<file path="config.mk">
export PLATFORM = asap7
export DESIGN_NAME = register_file_flat
export DESIGN_NICKNAME = d
export VERILOG_FILES = /design/src/rtl/register_file_pkg.sv /design/src/rtl/register_file_if.sv /design/src/rtl/register_file_read_port.sv /design/src/rtl/register_file.sv /design/src/flat_wrapper.sv
export SDC_FILE = /design/constraint.sdc
export NUM_CORES = 2
export LEC_CHECK = 0
export ABC_AREA = 1
export ABC_CLOCK_PERIOD_IN_PS = 380
export BUFFER_PORTS_ARGS = -buffer_cell BUFx2_ASAP7_75t_R
export CAP_MARGIN = 10
export CORE_ASPECT_RATIO = 1.2
export CORE_MARGIN = 1.2
export CORE_UTILIZATION = 55
export CORNER = BC
export CTS_CLUSTER_DIAMETER = 15
export DETAILED_ROUTE_END_ITERATION = 6
export PLACE_DENSITY = 0.81
export REMOVE_ABC_BUFFERS = 1
export SLEW_MARGIN = 20
export SYNTH_ARGS = -nofsm -noshare
export SYNTH_HDL_FRONTEND = slang
export SYNTH_HIERARCHICAL = 1
export SYNTH_MINIMUM_KEEP_SIZE = 0
export SYNTH_SLANG_ARGS = --single-unit
</file>
<file path="constraint.sdc">
# times in ps, capacitances in fF
create_clock -name clk -period 380 [get_ports clk]
set_input_delay 19 -clock clk [delete_from_list [all_inputs] [get_ports clk]]
set_output_delay 19 -clock clk [all_outputs]
set_load 2 [all_outputs]
</file>
<file path="src/rtl/register_file_pkg.sv">
// -----------------------------------------------------------------------------
// register_file_pkg
// Shared constants for the MIPS register file and the WB destination mux:
// default widths, register count and the architecturally fixed register
// numbers (r0 = zero, r31 = JAL link register).
// -----------------------------------------------------------------------------
package register_file_pkg;

    localparam int DATA_W   = 32;
    localparam int ADDR_W   = 5;
    localparam int NUM_REGS = 2 ** ADDR_W;

    localparam logic [4:0] REG_ZERO = 5'd0;
    localparam logic [4:0] REG_RA   = 5'd31;

    typedef logic [DATA_W-1:0] word_t;
    typedef logic [ADDR_W-1:0] reg_addr_t;

endpackage

</file>
<file path="src/rtl/register_file_if.sv">
// -----------------------------------------------------------------------------
// register_file_if
// Bus bundle between the pipeline (master) and the register file (slave).
//   rd_addr_a/rd_data_a : read port A (rs), combinational
//   rd_addr_b/rd_data_b : read port B (rt), combinational
//   wr_en/wr_addr/wr_data : WB-stage write port
//   dbg_addr/dbg_data   : debug inspection port, never bypassed
//   wr_count            : saturating count of committed writes
// -----------------------------------------------------------------------------
interface register_file_if #(
    parameter int DATA_W = register_file_pkg::DATA_W,
    parameter int ADDR_W = register_file_pkg::ADDR_W
);

    logic [ADDR_W-1:0] rd_addr_a;
    logic [DATA_W-1:0] rd_data_a;
    logic [ADDR_W-1:0] rd_addr_b;
    logic [DATA_W-1:0] rd_data_b;
    logic              wr_en;
    logic [ADDR_W-1:0] wr_addr;
    logic [DATA_W-1:0] wr_data;
    logic [ADDR_W-1:0] dbg_addr;
    logic [DATA_W-1:0] dbg_data;
    logic [15:0]       wr_count;

    modport master (
        output rd_addr_a, rd_addr_b, wr_en, wr_addr, wr_data, dbg_addr,
        input  rd_data_a, rd_data_b, dbg_data, wr_count
    );

    modport slave (
        input  rd_addr_a, rd_addr_b, wr_en, wr_addr, wr_data, dbg_addr,
        output rd_data_a, rd_data_b, dbg_data, wr_count
    );

endinterface

</file>
<file path="src/rtl/register_file_read_port.sv">
// -----------------------------------------------------------------------------
// regfile_read_port
// One combinational read port: selects the addressed register, forces r0 to
// zero and, when REGFILE_WR_BYPASS_EN is defined, forwards the in-flight WB
// write data on an address match.
//   regs    : flattened register array (entry i = regs[i])
//   rd_addr : register number to read
//   wr_en/wr_addr/wr_data : current write port, used only for forwarding
//   rd_data : read result
// Optional feature macro: REGFILE_WR_BYPASS_EN
// -----------------------------------------------------------------------------
module regfile_read_port
    import register_file_pkg::*;
#(
    parameter int DATA_W = register_file_pkg::DATA_W,
    parameter int ADDR_W = register_file_pkg::ADDR_W
) (
    input  logic [(2**ADDR_W)-1:0][DATA_W-1:0] regs,
    input  logic [ADDR_W-1:0]                  rd_addr,
    input  logic                               wr_en,
    input  logic [ADDR_W-1:0]                  wr_addr,
    input  logic [DATA_W-1:0]                  wr_data,
    output logic [DATA_W-1:0]                  rd_data
);

`ifdef REGFILE_WR_BYPASS_EN
    // Forwarding resolves the WB->ID hazard in the same cycle; r0 is excluded
    // so a discarded write to r0 can never leak onto a read port.
    always_comb begin
        rd_data = regs[rd_addr];
        if (wr_en && (wr_addr != '0) && (wr_addr == rd_addr)) begin
            rd_data = wr_data;
        end
        if (rd_addr == '0) begin
            rd_data = '0;
        end
    end
`else
    // Stored contents only; the hazard unit is responsible for same-cycle
    // WB->ID conflicts in this build.
    logic unused_bypass;
    assign unused_bypass = ^{wr_en, wr_addr, wr_data};

    always_comb begin
        rd_data = regs[rd_addr];
        if (rd_addr == '0) begin
            rd_data = '0;
        end
    end
`endif

endmodule

</file>
<file path="src/rtl/register_file.sv">
// -----------------------------------------------------------------------------
// register_file
// 32-entry MIPS general-purpose register file: two combinational read ports
// (ID stage), one synchronous write port (WB stage), a debug read port and a
// saturating committed-write counter. r0 is hardwired to zero.
//   clk   : rising-edge clock
//   rst_n : asynchronous active-low reset, clears all registers and wr_count
//   bus   : register_file_if slave modport (read/write/debug ports, wr_count)
// Optional feature macro: REGFILE_WR_BYPASS_EN (write-to-read forwarding on
// ports A and B; the debug port is never bypassed).
// -----------------------------------------------------------------------------
module register_file
    import register_file_pkg::*;
#(
    parameter int DATA_W = register_file_pkg::DATA_W,
    parameter int ADDR_W = register_file_pkg::ADDR_W
) (
    input  logic            clk,
    input  logic            rst_n,
    register_file_if.slave  bus
);

    localparam int N_REGS = 2 ** ADDR_W;

    logic [N_REGS-1:0][DATA_W-1:0] regs_q, regs_d;
    logic [15:0]                   wr_count_q, wr_count_d;
    logic                          wr_commit;

    // A write to r0 is discarded entirely, including the counter update.
    assign wr_commit = bus.wr_en && (bus.wr_addr != ADDR_W'(REG_ZERO));

    // Next-state for the array and the counter; the counter sticks at
    // all-ones instead of wrapping.
    always_comb begin
        regs_d     = regs_q;
        wr_count_d = wr_count_q;
        if (wr_commit) begin
            regs_d[bus.wr_addr] = bus.wr_data;
            if (wr_count_q != 16'hFFFF) begin
                wr_count_d = wr_count_q + 16'd1;
            end
        end
    end

    // Reset has priority over any write presented on the same edge.
    always_ff @(posedge clk or negedge rst_n) begin
        if (!rst_n) begin
            regs_q     <= '0;
            wr_count_q <= '0;
        end else begin
            regs_q     <= regs_d;
            wr_count_q <= wr_count_d;
        end
    end

    regfile_read_port #(.DATA_W(DATA_W), .ADDR_W(ADDR_W)) u_port_a (
        .regs    (regs_q),
        .rd_addr (bus.rd_addr_a),
        .wr_en   (bus.wr_en),
        .wr_addr (bus.wr_addr),
        .wr_data (bus.wr_data),
        .rd_data (bus.rd_data_a)
    );

    regfile_read_port #(.DATA_W(DATA_W), .ADDR_W(ADDR_W)) u_port_b (
        .regs    (regs_q),
        .rd_addr (bus.rd_addr_b),
        .wr_en   (bus.wr_en),
        .wr_addr (bus.wr_addr),
        .wr_data (bus.wr_data),
        .rd_data (bus.rd_data_b)
    );

    assign bus.dbg_data = (bus.dbg_addr == '0) ? '0 : regs_q[bus.dbg_addr];
    assign bus.wr_count = wr_count_q;

endmodule

</file>
<file path="src/flat_wrapper.sv">
// flat-port wrapper written by rule: the top's interface ports become plain ports
module register_file_flat import register_file_pkg::*;
#(
    parameter int DATA_W = register_file_pkg::DATA_W,
    parameter int ADDR_W = register_file_pkg::ADDR_W
)
  (clk, rst_n, bus_rd_addr_a, bus_rd_addr_b, bus_wr_en, bus_wr_addr, bus_wr_data, bus_dbg_addr, bus_rd_data_a, bus_rd_data_b, bus_dbg_data, bus_wr_count);
  register_file_if #(.DATA_W(DATA_W), .ADDR_W(ADDR_W)) bus_i ();
  input  logic clk;
  input  logic rst_n;
  input wire logic [$bits(bus_i.rd_addr_a)-1:0] bus_rd_addr_a;
  input wire logic [$bits(bus_i.rd_addr_b)-1:0] bus_rd_addr_b;
  input wire logic [$bits(bus_i.wr_en)-1:0] bus_wr_en;
  input wire logic [$bits(bus_i.wr_addr)-1:0] bus_wr_addr;
  input wire logic [$bits(bus_i.wr_data)-1:0] bus_wr_data;
  input wire logic [$bits(bus_i.dbg_addr)-1:0] bus_dbg_addr;
  output wire logic [$bits(bus_i.rd_data_a)-1:0] bus_rd_data_a;
  output wire logic [$bits(bus_i.rd_data_b)-1:0] bus_rd_data_b;
  output wire logic [$bits(bus_i.dbg_data)-1:0] bus_dbg_data;
  output wire logic [$bits(bus_i.wr_count)-1:0] bus_wr_count;
  assign bus_i.rd_addr_a = bus_rd_addr_a;
  assign bus_i.rd_addr_b = bus_rd_addr_b;
  assign bus_i.wr_en = bus_wr_en;
  assign bus_i.wr_addr = bus_wr_addr;
  assign bus_i.wr_data = bus_wr_data;
  assign bus_i.dbg_addr = bus_dbg_addr;
  assign bus_rd_data_a = bus_i.rd_data_a;
  assign bus_rd_data_b = bus_i.rd_data_b;
  assign bus_dbg_data = bus_i.dbg_data;
  assign bus_wr_count = bus_i.wr_count;
  register_file #(.DATA_W(DATA_W), .ADDR_W(ADDR_W)) u_core (.clk(clk), .rst_n(rst_n), .bus(bus_i));
endmodule
</file>
==> flow_summary.json <==
{
  "num_rows": 199,
  "synth.yosys.seq_area_share_pct": 28.5,
  "timing.final.ws_setup_ps": 7.27,
  "synth.cell_area_um2": 1340,
  "layout_commonest_cell": "NAND2x1",
  "via_per_inst": 8.42,
  "cts_buffer_depth": 3,
  "cts_buffers": 55,
  "timing.critical_path.from": "bus_rd_addr_a[0]",
  "combPwrFrac_pct": 43.2,
  "ioPinCount": 167,
  "gr-total-overflow": 0,
  "status": "finished, final reports clean",
  "antennaDiodeCount": 0,
  "synthesis.area_per_instance_um2": 0.116,
  "worst_pin_slew_ps": 274,
  "wirelength_um": 41500,
  "max_freq_mhz": 2680,
  "area_growth_pct": 6.86,
  "hold_viol_final": 0,
  "half_perimeter_wire_length_of_the_detailed_placement_result_um": 26400,
  "groute.layer.m3.usage_pct": 38.5,
  "critical_path.reg2reg.startpoint": "u_core/bus.wr_count[0]",
  "cts_root_buf": "BUFx16f",
  "post_synth_inst_count": 11500,
  "grt_first_pass_wirelength_um": 59100,
  "globalplace.congestion": 0.618,
  "netSwitchingPower_uw": 6280,
  "worst_setup_hold_path_clk_slew_ps": 20,
  "fp.coreArea_um2": 2420,
  "first_global_vias": 96600,
  "synth.distinct_cells": 35,
  "tritoncts_num_sinks": 1008,
  "ys_top_cells_by_area": "DFFASRHQNx1 29%, NAND2x1 16%, AOI21x1 13%",
  "hold_class": "in -> reg",
  "drt-wirelength-per-cell_um": 3.18,
  "critical_path.max_fanout": 54,
  "setup.worst_path.end_class": "output port",
  "skew_ps": 8.53,
  "initial_utilization_pct": 55.4,
  "insertion_delay_ps": 83,
  "layout_worst_path_cycle_share_pct": 98.1,
  "hold_path_startpoint": "bus_wr_data[29]",
  "drt_pre_antenna_iters": 6,
  "power_per_cell_area_nw_per_um2": 10500,
  "total_leakage_power_uw": 0.735,
  "peakVddDrop_mv": 5.71,
  "grt_usage_pct": 17.9,
  "tritoncts": "built",
  "final_layout_size_suffix_gt1_share_pct": 11.5,
  "finalCoreUtilization_pct": 59.2,
  "final_setup_violating_endpoints": 0,
  "layout.cells.most_common_list": "2421 x NAND2x1, 1477 x AOI21x1, 1385 x INVx1, 1307 x OAI21x1, 1166 x NOR2x1",
  "post-synth-top-area-cell": "DFFASRHQNx1",
  "synth.top_cell.area_share_pct": 28.5,
  "drv_slew": 0,
  "power.internal_uw": 8690,
  "buffer_ports.inserted": 166,
  "worstPathArrival_ps": 354,
  "grt.m2_usage_pct": 37.4,
  "power_uw": 15000,
  "grt.m4_usage_pct": 6.11,
  "route.vias.total": 110000,
  "ant_nets": 0,
  "yosysWarnings": 35,
  "chipWidth_um": 47.4,
  "nets": 12500,
  "worst_path_required_time_ps": 361,
  "remaining_max_slew_budget_at_the_tightest_pin_pct": 14.3,
  "power.sequential.fraction_pct": 31.7,
  "clock_power_share_pct": 25.1,
  "drt-initial-drc-count": 2252,
  "die_h_um": 56.4,
  "worst_setup_path_start_kind": "input pin",
  "min_period_ps": 373,
  "hold_slack_ps": 11.0,
  "die-area_um2": 2680,
  "placement.setup.worst_slack_ps": 33.6,
  "cts.htree.levels": 2,
  "sw_frac_of_total_pct": 41.9,
  "detail_route.drc_violations": 0,
  "class_of_the_most_critical_setup_path": "in -> out",
  "fillCellCount": 12100,
  "setup_buffers_after_cts": 0,
  "rsz0062_at_grt": "false",
  "yosys_register_bits": 1008,
  "cap_viol_max_count": 0,
  "grt_max_degree": 103,
  "global_route.peak_usage_layer": "M3"
}
## synth_stat cells (all sizes together)
| master | count |
|---|---|
| NAND2 | 2562 |
| AOI21 | 1477 |
| INV | 1409 |
| OAI21 | 1307 |
| NOR2 | 1176 |
| DFFASRHQN | 1008 |
| BUF | 946 |
| AO21 | 656 |
| AND2 | 313 |
| OR3 | 288 |
| AND3 | 105 |
| AOI211 | 96 |
| NOR3 | 96 |
| OA21 | 48 |
| XOR2 | 9 |
| AND4 | 6 |
| AO31 | 1 |
| NAND3 | 1 |
| OR4 | 1 |
| TIEHI | 1 |
| TIELO | 1 |
| XNOR2 | 1 |
## stage by stage
stage	setup TNS, ps	cells	cell area [um^2]
floorplan	-110483	11600	1310
CTS	0	13000	1430
global placement	0	12700	1380
finish	0	13000	1430
global route	0	13000	1430
detailed placement	0	12700	1380
## final cells by class
cell class	instances	area (um^2)	share of cell area, %
inverters	1409	63.0	4.41
repair buffers	789	73.7	5.15
multi-input cells	8143	820	57.3
repair inverters	1	0.117	0.00816
flip-flops and latches	1008	382	26.7
clock inverters	27	3.82	0.267
well taps	498	14.5	1.02
tie cells	1072	46.9	3.28
clock buffers	71	26.4	1.85
## sequential cells by signal (all words and copies together) (netlist names)
name                 count
u_core/bus.wr_count     16
u_core/regs_q          992
## worst max-delay path: stages
cell	delay, ps
BUFx8	22
CKINVDCx16	36
BUFx6f	37
BUFx3	25
NAND2x1	13
AOI21x1	12
NAND2x1	17
AOI21x1	11
NAND2x1	20
AOI21x1	12
BUFx2	21
## worst paths after layout
check | to | slack, ps | depth (start not counted)
max | bus_rd_data_a[6] | 7 | 11
min | u_core/regs_q[669] | 11 | 6
max reg2reg | u_core/bus.wr_count[2] | 91 | 9
min reg2reg | u_core/regs_q[64] | 38 | 1
max in group asynchronous | u_core/regs_q[318] | 182 | 7
min in group asynchronous | u_core/regs_q[389] | 15 | 5
## cell families (layout without fill, tap and decap cells)
group | count (synthesis) | in the layout | synth area share [%]
AOI/OAI and AO/OA | 3585 | 3585 | 30.2
xor gates and xnor gates | 10 | 10 | 0.120
buffers and inverters | 2355 | 2297 | 10.3
DFF | 1008 | 1008 | 28.5
other | 2 | 1072 | 0.00654
and+or+nand+nor | 4548 | 4548 | 30.9
## layer usage
metal / up-vias / routed length (um)
M3: 11700 / 21000
M1: 37300 / -
M2: 59200 / 11000
M5: 42 / 1970
M7: - / 20
M6: 8 / 35
M4: 1388 / 7490
## power groups by stage
stage               clock [uW]  combinational [uW]  sequential [uW]
CTS                       3720                6340             4740
global placement             0                6140             4810
floorplan                    0                6250             4760
detailed placement           0                6240             4820
global route              3840                6660             4780
finish                    3760                6470             4750
## timing repair
item	4_1_cts	5_1_grt
endpoints found under the setup margin	0	15
hold buffers	213	0
endpoints found under the hold margin	750	0
resized for setup	0	1
(Power assumes the default switching activity.)
